`src/rtl/gpr_wb_ctrl.sv`:
```
// Write-back controller: buffers one ALU and one load result, arbitrates them onto
// the single GPR write port and keeps a per-register pending count for hazard checks.
module gpr_wb_ctrl #(
  parameter int REG_NUM = 32,
  parameter int ADDR_W  = 5,
  parameter int DATA_W  = 32,
  parameter int CNT_W   = 2
) (
  input  logic              clk,
  input  logic              reset,
  input  logic              iss_valid,
  input  logic [ADDR_W-1:0] iss_addr,
  output logic              iss_ready,
  input  logic              alu_valid,
  input  logic [ADDR_W-1:0] alu_addr,
  input  logic [DATA_W-1:0] alu_data,
  output logic              alu_ready,
  input  logic              mem_valid,
  input  logic [ADDR_W-1:0] mem_addr,
  input  logic [DATA_W-1:0] mem_data,
  output logic              mem_ready,
  output logic              we_,
  output logic [ADDR_W-1:0] wr_addr,
  output logic [DATA_W-1:0] wr_data,
  input  logic [ADDR_W-1:0] chk_addr_0,
  output logic              chk_busy_0,
  input  logic [ADDR_W-1:0] chk_addr_1,
  output logic              chk_busy_1
);

  localparam logic [CNT_W-1:0] CNT_MAX    = '1;
  localparam logic [1:0]       STARVE_LIM = 2'd2;

  logic [CNT_W-1:0]  r_cnt [REG_NUM];
  logic              r_alu_vld;
  logic [ADDR_W-1:0] r_alu_addr;
  logic [DATA_W-1:0] r_alu_data;
  logic              r_mem_vld;
  logic [ADDR_W-1:0] r_mem_addr;
  logic [DATA_W-1:0] r_mem_data;
  logic [1:0]        r_starve;
  logic              r_we_n;
  logic [ADDR_W-1:0] r_wr_addr;
  logic [DATA_W-1:0] r_wr_data;

  logic              w_gnt_alu;
  logic              w_gnt_mem;
  logic [ADDR_W-1:0] w_sel_addr;
  logic [DATA_W-1:0] w_sel_data;
  logic [CNT_W-1:0]  w_iss_cnt;
  logic              w_iss_fire;
  logic [REG_NUM-1:0] w_inc;
  logic [REG_NUM-1:0] w_dec;
  logic [ADDR_W-1:0] w_chk_addr [2];
  logic [CNT_W-1:0]  w_chk_cnt [2];
  logic [1:0]        w_busy;

  // MEM wins by default; ALU takes the conflict once MEM has won twice over it.
  assign w_gnt_alu  = r_alu_vld && (!r_mem_vld || r_starve == STARVE_LIM);
  assign w_gnt_mem  = r_mem_vld && !w_gnt_alu;
  assign w_sel_addr = w_gnt_mem ? r_mem_addr : r_alu_addr;
  assign w_sel_data = w_gnt_mem ? r_mem_data : r_alu_data;

  assign alu_ready = !reset && (!r_alu_vld || w_gnt_alu);
  assign mem_ready = !reset && (!r_mem_vld || w_gnt_mem);

  assign w_iss_cnt  = r_cnt[iss_addr];
  assign iss_ready  = !reset && (w_iss_cnt != CNT_MAX);
  assign w_iss_fire = iss_valid && iss_ready && (iss_addr != '0);

  assign we_     = r_we_n;
  assign wr_addr = r_wr_addr;
  assign wr_data = r_wr_data;

  genvar gi;
  generate
    for (gi = 0; gi < REG_NUM; gi++) begin : g_upd
      assign w_inc[gi] = w_iss_fire && (iss_addr == ADDR_W'(gi));
      assign w_dec[gi] = !r_we_n && (r_wr_addr == ADDR_W'(gi));
    end
  endgenerate

  assign w_chk_addr[0] = chk_addr_0;
  assign w_chk_addr[1] = chk_addr_1;

  // A count of one being written this cycle is visible through the write-through bypass.
  generate
    for (gi = 0; gi < 2; gi++) begin : g_chk
      assign w_chk_cnt[gi] = r_cnt[w_chk_addr[gi]];
      assign w_busy[gi] = (w_chk_addr[gi] != '0) && (w_chk_cnt[gi] != '0) &&
                          !(!r_we_n && (r_wr_addr == w_chk_addr[gi]) &&
                            (w_chk_cnt[gi] == CNT_W'(1)));
    end
  endgenerate

  assign chk_busy_0 = w_busy[0];
  assign chk_busy_1 = w_busy[1];

  always_ff @(posedge clk) begin
    if (reset) begin
      for (int i = 0; i < REG_NUM; i++) r_cnt[i] <= '0;
    end else begin
      for (int i = 0; i < REG_NUM; i++) begin
        if (w_inc[i] && !w_dec[i])
          r_cnt[i] <= r_cnt[i] + CNT_W'(1);
        else if (w_dec[i] && !w_inc[i] && r_cnt[i] != '0)
          r_cnt[i] <= r_cnt[i] - CNT_W'(1);
      end
    end
  end

  always_ff @(posedge clk) begin
    if (reset) begin
      r_alu_vld  <= 1'b0;
      r_alu_addr <= '0;
      r_alu_data <= '0;
      r_mem_vld  <= 1'b0;
      r_mem_addr <= '0;
      r_mem_data <= '0;
      r_starve   <= '0;
      r_we_n     <= 1'b1;
      r_wr_addr  <= '0;
      r_wr_data  <= '0;
    end else begin
      if (alu_valid && alu_ready) begin
        r_alu_vld  <= 1'b1;
        r_alu_addr <= alu_addr;
        r_alu_data <= alu_data;
      end else if (w_gnt_alu) begin
        r_alu_vld <= 1'b0;
      end

      if (mem_valid && mem_ready) begin
        r_mem_vld  <= 1'b1;
        r_mem_addr <= mem_addr;
        r_mem_data <= mem_data;
      end else if (w_gnt_mem) begin
        r_mem_vld <= 1'b0;
      end

      // Writes to r0 are dropped but leave the last address/data on the port.
      if ((w_gnt_alu || w_gnt_mem) && w_sel_addr != '0) begin
        r_we_n    <= 1'b0;
        r_wr_addr <= w_sel_addr;
        r_wr_data <= w_sel_data;
      end else begin
        r_we_n <= 1'b1;
      end

      if (w_gnt_alu)
        r_starve <= '0;
      else if (w_gnt_mem && r_alu_vld && r_starve != 2'd3)
        r_starve <= r_starve + 2'd1;
    end
  end

endmodule

```
`config.mk`:
```
export PLATFORM = asap7
export DESIGN_NAME = gpr_wb_ctrl
export DESIGN_NICKNAME = d
export VERILOG_FILES = /design/src/rtl/gpr_wb_ctrl.sv
export SDC_FILE = /design/constraint.sdc
export NUM_CORES = 1
export LEC_CHECK = 0
export BUFFER_PORTS_ARGS = -buffer_cell BUFx2_ASAP7_75t_R
export CAP_MARGIN = 40
export CORE_AREA = 1 1 18.5 18.7
export CORNER = TC
export DETAILED_ROUTE_END_ITERATION = 8
export DIE_AREA = 0 0 19.5 19.7
export HOLD_SLACK_MARGIN = 8.0
export MAX_ROUTING_LAYER = M5
export PLACE_DENSITY = 0.81
export SLEW_MARGIN = 20
export SYNTH_ARGS = -nofsm -noshare
export SYNTH_HDL_FRONTEND = slang
export SYNTH_SLANG_ARGS = --single-unit
```
`constraint.sdc`:
```
# times in ps, capacitances in fF
create_clock -name clk -period 470 [get_ports clk]
set_clock_uncertainty 15 [all_clocks]
set_input_delay 23.5 -clock clk [delete_from_list [all_inputs] [get_ports clk]]
set_output_delay 23.5 -clock clk [all_outputs]
set_load 5 [all_outputs]
```
==> results of run 1 <==
[worst max path at each step]
stage	from	to	cells after the start
2_1_floorplan	r_cnt[16][0]	r_cnt[16][0]	9
5_1_grt	wr_addr[3]	chk_busy_0	10
3_3_place_gp	r_cnt[16][0]	r_cnt[19][1]	10
3_5_place_dp	r_cnt[16][0]	r_cnt[19][1]	10
4_1_cts	wr_addr[3]	chk_busy_1	8
6_report	wr_addr[3]	chk_busy_1	8
[power groups by stage]
stage | Sequential, W | Combinational, W | Clock, W
after CTS | 0.000525 | 0.000343 | 0.000382
final | 0.000528 | 0.000366 | 0.000391
after global placement | 0.000539 | 0.000284 | 0
after detailed placement | 0.000540 | 0.000287 | 0
after global routing | 0.000529 | 0.000374 | 0.000398
after floorplan | 0.000532 | 0.000242 | 0
[kinds of logic (layout without fill, tap and decap cells)]
kind of cell              after synthesis  count (layout)  synth area share (%)
and+or+nand+nor                       496             496                  25.5
AOI/OAI and AO/OA                     526             526                  34.8
buffers and inverters                 271             710                  9.44
DFF                                   180             180                  29.1
xor gates and xnor gates               13              13                  1.16
[repair_timing]
action	in CTS	in global routing
hold buffers	341	2
hold endpoints to repair	101	2
gates cloned	0	0
endpoints found under the setup margin	2	3
setup buffers	0	10
pin swaps	0	1
resized for setup	2	9
[area by class of cell]
| type | instances | share of cell area (%) |
|---|---|---|
| Clock inverter | 9 | 0.828 |
| Timing Repair Buffer | 548 | 18.7 |
| Clock buffer | 23 | 1.91 |
| Inverter | 130 | 2.62 |
| Multi-Input combinational cell | 1035 | 50.3 |
| Sequential cell | 180 | 23.9 |
| Tap cell | 130 | 1.72 |
[stage by stage]
step | total power, W | setup TNS [ps]
floorplan | 0.000774 | 0
global placement | 0.000824 | 0
detailed placement | 0.000826 | 0
CTS | 0.00125 | -2.40
global route | 0.00130 | 0
finish | 0.00129 | 0
[cell usage in the layout (no fill, tap or decap), types with 24 or more instances in the layout]
master | synthesis | routed
OR3x1 | 90 | 90
AND4x1 | 24 | 24
AO21x1 | 65 | 65
OR4x1 | 28 | 28
OR2x2 | 48 | 48
OAI21x1 | 103 | 103
INVx1 | 129 | 125
BUFx3 | 5 | 65
AND3x1 | 54 | 54
OA21x2 | 106 | 106
AND2x2 | 39 | 39
NOR2x1 | 43 | 43
DFFHQNx1 | 180 | 175
NAND2x1 | 137 | 137
BUFx2 | 127 | 481
OA211x2 | 140 | 140
AOI211x1 | 62 | 62
[sequential cells by signal, summed over array words and instances (netlist names)]
signal      flops
r_cnt          64
wr_data        32
r_mem_vld       1
wr_addr         5
r_alu_data     32
r_mem_data     32
we_             1
r_alu_addr      5
r_starve        2
r_mem_addr      5
r_alu_vld       1
[worst register-to-register path, delay by kind of cell, from the launching register on]
kind / cells / stage delay (ps)
AOI/OAI and AO/OA: 5 / 199
DFF: 1 / 72
buffers and inverters: 2 / 79
and+or+nand+nor: 1 / 53
[per-layer routing]
| metal | up-vias | part of all wire [%] | routed length (um) | track usage, % |
|---|---|---|---|---|
| M7 | - | 0 | 0 | - |
| M1 | 6159 | - | - | - |
| M4 | 221 | 13 | 763 | 4.35 |
| M2 | 8978 | 31 | 1730 | 35.9 |
| M5 | 0 | 4.7 | 264 | 5.60 |
| M3 | 1784 | 51 | 2910 | 38.1 |
| M6 | 0 | 0 | 0 | - |
==> metrics.md, run 1 <==
| Metric | Value |
|---|---|
| Status | `finished clean` |
| Number of global-route vias before repair | `15400` |
| Pint | `0.000867 W` |
| Synth-to-Final Area Change | `22.1%` |
| Worst setup SP type | `flop` |
| Initial Util | `58.9%` |
| Max Transition Viols Final | `0` |
| Worst r2r dst | `wr_data[23]` |
| Storage element area | `52.6 sq um` |
| CP bufs+invs | `1` |
| Fill cell count | `1259` |
| Synth top cells by count | `DFFHQNx1, OA211x2, NAND2x1` |
| Final Util | `71.9%` |
| Clock sinks | `180` |
| Slowest cell on the critical path | `DFFHQNx2` |
| Cells after synthesis | `1486` |
| Hold_ws | `11.7 ps` |
| FMAX | `2160 MHz` |
| Synth unique cells | `36` |
| Critical-path maximum fanout | `7` |
| CP Cell Sequence | `XNOR2x2 > OR4x1 > OR3x1 > AND3x1 > OR4x1 > OA21x2 > AO32x1 > BUFx3` |
| Die Y | `19.7 um` |
| Multi-input logic area | `111 sq um` |
| Post-synth ARST share | `0%` |
| Final hold vios | `0` |
| Worst Setup End Kind | `output pin` |
| Skew-Pair Late Insertion Delay | `89 ps` |
| First-pass GRT wire length | `8390 um` |
| Final min period | `463 ps` |
| DRT antenna net count | `0` |
| Power Dens Cells | `5840 mW/mm^2` |
| Inst Count DP | `1670` |
| Switching Fraction | `32.6%` |
| Most frequent CP cell | `OR4x1` |
| Worst Tran Pin Value | `184 ps` |
| Via count | `17100` |
| Syn_nets | `1580` |
| YS warnings | `1` |
| Worst slew margin | `42.4%` |
| Boundary Pins | `137` |
| Final setup viols | `0` |
| Drc violations | `0` |
| CTS tree | `done` |
| Area post-placement | `188 sq um` |
| Most common cell in the netlist | `DFFHQNx1` |
| Crit path max-delay family | `simple AND/OR/NAND/NOR gates` |
| Layout Nets | `2006` |
| CTS max path bufs | `2` |
| Pre-antenna DRT Iters | `5` |
| Synth Flop Type | `DFFHQNx1` |
| Hold crit path type | `in2reg` |
| Fin worst setup slack | `6.87 ps` |
| Worst path max stage delay | `76 ps` |
| # diodes | `0` |
| Grt total ovfl | `0` |
| Area leader, netlist | `DFFHQNx1` |
| FF-to-FF setup slack | `31 ps` |
| Leading post-synthesis cells by cell area | `DFFHQNx1, OA211x2, OAI21x1` |
| Number of port buffers | `136` |
| Gr usage total | `22.6%` |
| Worst Hold End | `r_mem_data[27]` |
| Post-place setup slack | `41.1 ps` |
| Post-DP HPWL | `3080 um` |
| Drt total wl | `5670 um` |
| H-tree depth | `4` |
| # rows | `65` |
| Hold path cells | `6` |
| Net Sw Power | `0.000418 W` |
| Layout cell share with drive strength beyond 1 | `49.1%` |
| Worst R2R Start | `r_mem_vld` |
| Hold path startpoint | `mem_data[27]` |
| MaxCap Viol Count | `0` |
| GPL Wtd Cong | `0.719` |
| Synth Area per Inst | `0.121 sq um` |
| Initial DRC count | `490` |
| Peak supply drop | `3310 uV` |
| Seq pwr share | `41.1%` |
| Sequential share of the synthesized area | `29.1%` |
| CTS Buf Count | `17` |
| Clk pwr share | `30.4%` |
| Combinational power share | `28.5%` |
| CP required | `432 ps` |
| RSZ-0062 raised after global routing | `no` |
| Routed len/inst | `2.76 um` |
| Critical path arrival | `425 ps` |
| Leakage | `196 nW` |
| Area of the core | `306 sq um` |
| R2R cell count | `8` |
| Synthesized flop and latch total | `180` |
| Share of the synthesized area in the top cell type | `29.1%` |
| Synth Cell Area | `180 sq um` |
| Die X | `19.5 um` |
| Final period utilization | `98.5%` |
| Full die area | `384 sq um` |
| Fin area | `220 sq um` |
| Root buffer cell | `BUFx4` |
| Vias/cell | `8.34` |
| Clk slew on worst S/H paths | `21 ps` |
| Type of the worst setup path | `reg2out` |
| Largest net degree at the start of global routing | `46` |
| Fin cells | `2055` |
Power figures use the tool's default switching activity.
==> inputs of run 2 (changes only) <==
==> constraint.sdc (replaced) <==
# times in ps, capacitances in fF
create_clock -name clk -period 470 [get_ports clk]
set_clock_uncertainty 15 [all_clocks]
set_input_delay 47 -clock clk [delete_from_list [all_inputs] [get_ports clk]]
set_output_delay 47 -clock clk [all_outputs]
set_load 5 [all_outputs]
==> metrics.md, run 2 (same netlist as run 1, synthesis figures left out) <==
| Metric | Value |
|---|---|
| Fin cells | `1954 (-4.9%)` |
| Skew-Pair Late Insertion Delay | `91 ps (+2 ps)` |
| Die X | `19.5 um (unchanged)` |
| Drt total wl | `5160 um (-9.1%)` |
| Worst setup SP type | `flop` |
| Failing checks | `negative setup slack` |
| Critical path arrival | `409 ps (-15 ps)` |
| CP Cell Sequence | `XNOR2x2 > OR4x1 > OR3x1 > BUFx3 > AND3x1 > OR4x1 > AO32x1 > BUFx3` |
| Clock sinks | `180 (unchanged)` |
| Via count | `16200 (-5.6%)` |
| Fill cell count | `1347 (+7.0%)` |
| Pre-antenna DRT Iters | `4 (-1)` |
| Fin area | `214 sq um (-2.6%)` |
| Power Dens Cells | `6130 mW/mm^2 (+5.0%)` |
| Final setup viols | `1 (+1)` |
| Boundary Pins | `137 (unchanged)` |
| Status | `finished, violations left` |
| Fin worst setup slack | `-1.36 ps (-8.23 ps)` |
| MaxCap Viol Count | `0 (unchanged)` |
| Routed len/inst | `2.64 um (-4.4%)` |
| First-pass GRT wire length | `7650 um (-8.8%)` |
| Total power | `0.00131 W (+2.2%)` |
| Multi-input logic area | `111 sq um (unchanged)` |
| Critical-path maximum fanout | `5 (-2)` |
| Clk slew on worst S/H paths | `23 ps (+2 ps)` |
| Drc violations | `0 (unchanged)` |
| Initial DRC count | `518 (+5.7%)` |
| Die Y | `19.7 um (unchanged)` |
| Storage element area | `52.5 sq um (about the same)` |
| Type of the worst setup path | `reg2out` |
| CTS max path bufs | `2 (unchanged)` |
| GPL Wtd Cong | `0.721 (+0.18%)` |
| Worst Tran Pin Value | `150 ps (-34.0 ps)` |
| Most common cell after layout, fill and taps aside | `BUFx2` |
| Peak supply drop | `3000 uV (-9.4%)` |
| FMAX | `2120 MHz (-1.7%)` |
| Final hold vios | `0 (unchanged)` |
| # diodes | `0 (unchanged)` |
| # rows | `65 (unchanged)` |
| Max Transition Viols Final | `0 (unchanged)` |
| Initial Util | `58.9% (unchanged)` |
| CTS tree | `done` |
| Worst Setup End Kind | `output pin` |
| Leakage | `192 nW (-1.7%)` |
| DRT antenna net count | `0 (unchanged)` |
| Final min period | `471 ps (+8.23 ps)` |
| Worst slew margin | `53.0% (+11 points)` |
| Worst path max stage delay | `72 ps (-4 ps)` |
| Number of port buffers | `136 (unchanged)` |
| Final period utilization | `100% (+1.8 points)` |
| Layout Nets | `1905 (-5.0%)` |
| CP required | `408 ps (-24 ps)` |
| Synth-to-Final Area Change | `18.9%` |
| Root buffer cell | `BUFx4` |
| Commonest cells after routing, fill and taps aside | `BUFx2, DFFHQNx1, OA211x2` |
| Layout cell share with drive strength beyond 1 | `46.3% (-2.8 points)` |
| Top reg by flops | `r_cnt` |
| Max FFs per register | `64 (unchanged)` |
| Inst Count DP | `1673 (+0.18%)` |
| Area post-placement | `189 sq um (+0.54%)` |
| Post-DP HPWL | `3100 um (+0.72%)` |
| Hold crit path type | `in2reg` |
| CTS Buf Count | `17 (unchanged)` |
| Gr usage total | `20.3% (-2.3 points)` |
| Full die area | `384 sq um (unchanged)` |
| Slowest cell on the critical path | `DFFHQNx2` |
| Number of global-route vias before repair | `14500 (-5.5%)` |
| Area of the core | `306 sq um (unchanged)` |
| H-tree depth | `4 (unchanged)` |
| RSZ-0062 raised after global routing | `yes` |
| Grt total ovfl | `0 (unchanged)` |
| Vias/cell | `8.28 (-0.69%)` |
| Largest net degree at the start of global routing | `75 (+63%)` |
run 2: cell types whose count changed in the layout (fill, tap and decap cells not counted), moves of 3 or more:
| cell | change |
|---|---|
| BUFx6f | +3 |
| BUFx2 | -111 |
| BUFx24 | +3 |
| CKINVDCx5p33 | -3 |
| BUFx4f | +3 |
run 2: final cells by class:
type                            instances  area share, %
Multi-Input combinational cell       1035           51.7
Clock inverter                          9          0.776
Sequential cell                       180           24.5
Tap cell                              130           1.77
Timing Repair Buffer                  447           16.2
Inverter                              130           2.69
Clock buffer                           23           2.33
run 2: worst max-delay path, delay by kind of cell, from the launching register on:
| kind | cells | cell delay [ps] |
|---|---|---|
| flops | 1 | 72 |
| compound gates | 1 | 33 |
| xor+xnor | 1 | 40 |
| simple gates | 4 | 126 |
| buf+inv | 2 | 48 |
run 2: what timing repair did:
| action | CTS | global route |
|---|---|---|
| hold endpoints to repair | 89 | 5 |
| endpoints found under the setup margin | 2 | 3 |
| gates resized for setup | 5 | 8 |
| setup buffers | 5 | 8 |
| pin swaps | 7 | 2 |
| hold buffers | 231 | 5 |
run 2: where the power goes:
group          leakage [nW]  switching [W]  total, W  internal, W
clock network          8.99       0.000203  0.000440     0.000237
registers              40.7      0.0000293  0.000526     0.000497
logic                   143       0.000182  0.000348     0.000165
total                   192       0.000415   0.00131     0.000899
run 2: path summary, 6_finish.rpt:
| check | start | to | slack, ps | cells past startpoint |
|---|---|---|---|---|
| worst max register to register | r_cnt[18][1] | r_cnt[23][0] | 43 | 10 |
| worst max-delay path | wr_addr[4] | chk_busy_1 | -1 | 8 |
| worst min register to register | r_cnt[0][1] | r_cnt[0][1] | 39 | 1 |
| worst min-delay path | alu_data[11] | r_alu_data[11] | 13 | 5 |
run 2: stage by stage:
step	setup TNS [ps]	hold WS (ps)	worst slack [ps]	util, %
after global placement	0	39.3	27.0	61.5
final	-1.36	12.5	-1.36	70.0
after floorplan	0	37.5	83.4	-
after CTS	0	11.6	0.934	69.6
after global routing	-15.8	9.47	-8.50	70.0
after detailed placement	0	40.5	22.1	61.7
run 2: metal layers:
layer | GRT usage (%) | routed length (um) | up-vias
M7 | - | 0 | -
M6 | - | 0 | 0
M5 | 2.71 | 110 | 0
M4 | 4.26 | 686 | 131
M3 | 34.4 | 2720 | 1441
M2 | 33.8 | 1650 | 8658
M1 | - | - | 5957
==> inputs of run 3 (changes only) <==
- ABC_AREA: default -> 1
- CORE_AREA: 1 1 18.5 18.7 -> 1 1 19.2 19.4
- DIE_AREA: 0 0 19.5 19.7 -> 0 0 20.2 20.4
==> metrics.md, run 3 <==
| Metric | Value |
|---|---|
| Status | `finished clean` |
| R2R cell count | `15 (+5)` |
| Synth Flop Type | `DFFHQNx1` |
| Via count | `16900 (+4.7%)` |
| Clock sinks | `180 (unchanged)` |
| Worst slew margin | `37.8% (-15 points)` |
| Synth Cell Area | `196 sq um (+8.8%)` |
| # rows | `67 (+3.1%)` |
| Die Y | `20.4 um (+3.6%)` |
| Synth unique cells | `39 (+8.3%)` |
| Clk slew on worst S/H paths | `22 ps (about the same)` |
| Final hold vios | `0 (unchanged)` |
| Synthesized flop and latch total | `180 (unchanged)` |
| CTS Buf Count | `17 (unchanged)` |
| Peak supply drop | `2840 uV (-5.5%)` |
| DRT antenna net count | `0 (unchanged)` |
| Syn_nets | `1801 (+14%)` |
| Setup TNS | `0 ps (+1.36 ps)` |
| Final period utilization | `97.4% (-2.9 points)` |
| First-pass GRT wire length | `8080 um (+5.6%)` |
| Layout Nets | `2128 (+12%)` |
| Die X | `20.2 um (+3.6%)` |
| Vias/cell | `7.77 (-6.2%)` |
| Commonest cells after routing, fill and taps aside | `BUFx2, AO21x1, INVx1` |
| CTS tree | `done` |
| Layout cell share with drive strength beyond 1 | `33.8% (-13 points)` |
| Gr usage total | `20.1% (-0.25 points)` |
| Synth Area per Inst | `0.115 sq um (-5.3%)` |
| Sequential share of the synthesized area | `26.8% (-2.4 points)` |
| Full die area | `412 sq um (+7.3%)` |
| H-tree depth | `4 (unchanged)` |
| FMAX | `2190 MHz (+3.0%)` |
| Most common cell after layout, fill and taps aside | `BUFx2` |
| Initial DRC count | `357 (-31%)` |
| Drc violations | `0 (unchanged)` |
| Type of the worst setup path | `reg2out` |
| Share of the synthesized area in the top cell type | `26.8% (-2.4 points)` |
| Area leader, netlist | `DFFHQNx1` |
| Number of port buffers | `136 (unchanged)` |
| Final min period | `458 ps (-13.7 ps)` |
| Root buffer cell | `BUFx4` |
| Power Dens Cells | `7380 mW/mm^2 (+20%)` |
| Critical Path End | `chk_busy_1` |
| CP required | `408 ps (about the same)` |
| Pre-antenna DRT Iters | `4 (unchanged)` |
| Fill cell count | `1497 (+11%)` |
| Final setup viols | `0 (-1)` |
| Post-DP HPWL | `3450 um (+11%)` |
| Worst R2R Start | `r_cnt[2][0]` |
| Worst Tran Pin Value | `199 ps (+48.5 ps)` |
| Area of the core | `328 sq um (+7.2%)` |
| Critical path arrival | `396 ps (-14 ps)` |
| Post-synth ARST share | `0% (unchanged)` |
| Synth top cells by count | `AO21x1, INVx1, DFFHQNx1` |
| Drt total wl | `5410 um (+4.9%)` |
| Largest net degree at the start of global routing | `75 (unchanged)` |
| Worst setup SP type | `flop` |
| Cells after synthesis | `1707 (+15%)` |
| Fin cells | `2181 (+12%)` |
| Routed len/inst | `2.48 um (-6.0%)` |
| Most common cell in the netlist | `AO21x1` |
| Leading post-synthesis cells by cell area | `DFFHQNx1, AO21x1, OAI21x1` |
| MaxCap Viol Count | `0 (unchanged)` |
| Top reg by flops | `r_cnt` |
| Skew-Pair Late Insertion Delay | `92 ps (about the same)` |
| FF-to-FF setup slack | `18 ps (-25 ps)` |
| Hold crit path type | `in2reg` |
| Synth-to-Final Area Change | `17.3%` |
| Leakage | `197 nW (+2.6%)` |
| Critical-path maximum fanout | `8 (+3)` |
| Inst Count DP | `1908 (+14%)` |
| YS warnings | `1 (unchanged)` |
| Grt total ovfl | `0 (unchanged)` |
| Worst Setup End Kind | `output pin` |
| Number of global-route vias before repair | `15800 (+8.9%)` |
| Setup crit start | `wr_addr[0]` |
| Initial Util | `59.7% (+0.87 points)` |
| Worst r2r dst | `r_cnt[10][1]` |
| Max FFs per register | `64 (unchanged)` |
| CTS max path bufs | `2 (unchanged)` |
| # diodes | `0 (unchanged)` |
| Max Transition Viols Final | `0 (unchanged)` |
| Boundary Pins | `137 (unchanged)` |
| GPL Wtd Cong | `0.758 (+5.1%)` |
## run 3: cell count changes after synthesis, sizes merged, moves of 27 or more
cell / change
OR2: -47
XOR2: +28
NOR2: +97
NOR3: +48
AO21: +196
OA211: -121
AOI211: -61
NAND3: +47
NAND2: -27
AOI21: +70
OR3: -58
INV: +107
## run 3: metal layers
| metal | wire length [um] | track usage [%] | vias to the layer above |
|---|---|---|---|
| M6 | 0 | - | 0 |
| M3 | 2850 | 34.5 | 1428 |
| M1 | - | - | 6328 |
| M4 | 673 | 3.53 | 185 |
| M7 | 0 | - | - |
| M5 | 203 | 3.54 | 0 |
| M2 | 1680 | 32.7 | 9005 |
## run 3: worst max-delay path, cell delays in order (launching register included)
cell and delay [ps]:
DFFHQNx2 76, INVx2 21, AO22x1 30, OR4x1 38, NOR2x1 21, INVx1 22
NAND2x1 17, OAI21x1 12, AO32x1 35, BUFx2 29
## run 3: what timing repair did
item / 4_1_cts / 5_1_grt
pin swaps: 0 / 1
gates resized for setup: 4 / 1
hold buffers: 234 / 2
endpoints found under the hold margin: 80 / 2
setup buffers: 0 / 5
endpoints found under the setup margin: 2 / 2
## run 3: how the worst min path moves through the flow
stage	startpoint	endpoint	slack, ps	cells past startpoint
4_1_cts	alu_data[18]	r_alu_data[18]	8	5
6_report	mem_data[7]	r_mem_data[7]	11	5
5_1_grt	mem_data[7]	r_mem_data[7]	7	5
3_5_place_dp	r_cnt[3][0]	r_cnt[3][0]	49	1
3_3_place_gp	r_cnt[3][0]	r_cnt[3][0]	48	1
2_1_floorplan	mem_valid	r_mem_vld	37	2
## run 3: cell families after synthesis
logic type	after synthesis	share of synthesized area, %
flip-flops	180	26.8
XOR/XNOR	37	3.03
AND/OR/NAND/NOR	529	28.2
buffers and inverters	354	10.3
AO/OA/AOI/OAI	607	31.7
## run 3: area by class of cell
class	count	area [sq um]	area share (%)
Clock buffer	20	3.81	1.65
Clock inverter	12	3.47	1.51
Multi-Input combinational cell	1173	123	53.7
Timing Repair Buffer	425	32.3	14.0
Sequential cell	180	52.5	22.8
Tap cell	134	3.91	1.70
Inverter	237	10.6	4.59
## run 3: per-stage QoR
| step | utilization (%) | worst slack, ps | hold WS, ps | total power [W] | cell area [sq um] |
|---|---|---|---|---|---|
| after floorplan | - | 69.1 | 37.1 | 0.00118 | 196 |
| after global placement | 62.4 | 12.4 | 48.2 | 0.00125 | 205 |
| after detailed placement | 62.4 | 3.64 | 49.2 | 0.00126 | 205 |
| after CTS | 69.9 | 2.15 | 8.19 | 0.00167 | 229 |
| after global routing | 70.1 | -0.420 | 6.94 | 0.00174 | 230 |
| final | 70.1 | 12.4 | 10.8 | 0.00170 | 230 |
## run 3: power by group
group	switching, W	internal, W
clock	0.000208	0.000186
combinational	0.000347	0.000308
sequential	0.0000913	0.000556
total	0.000646	0.00105
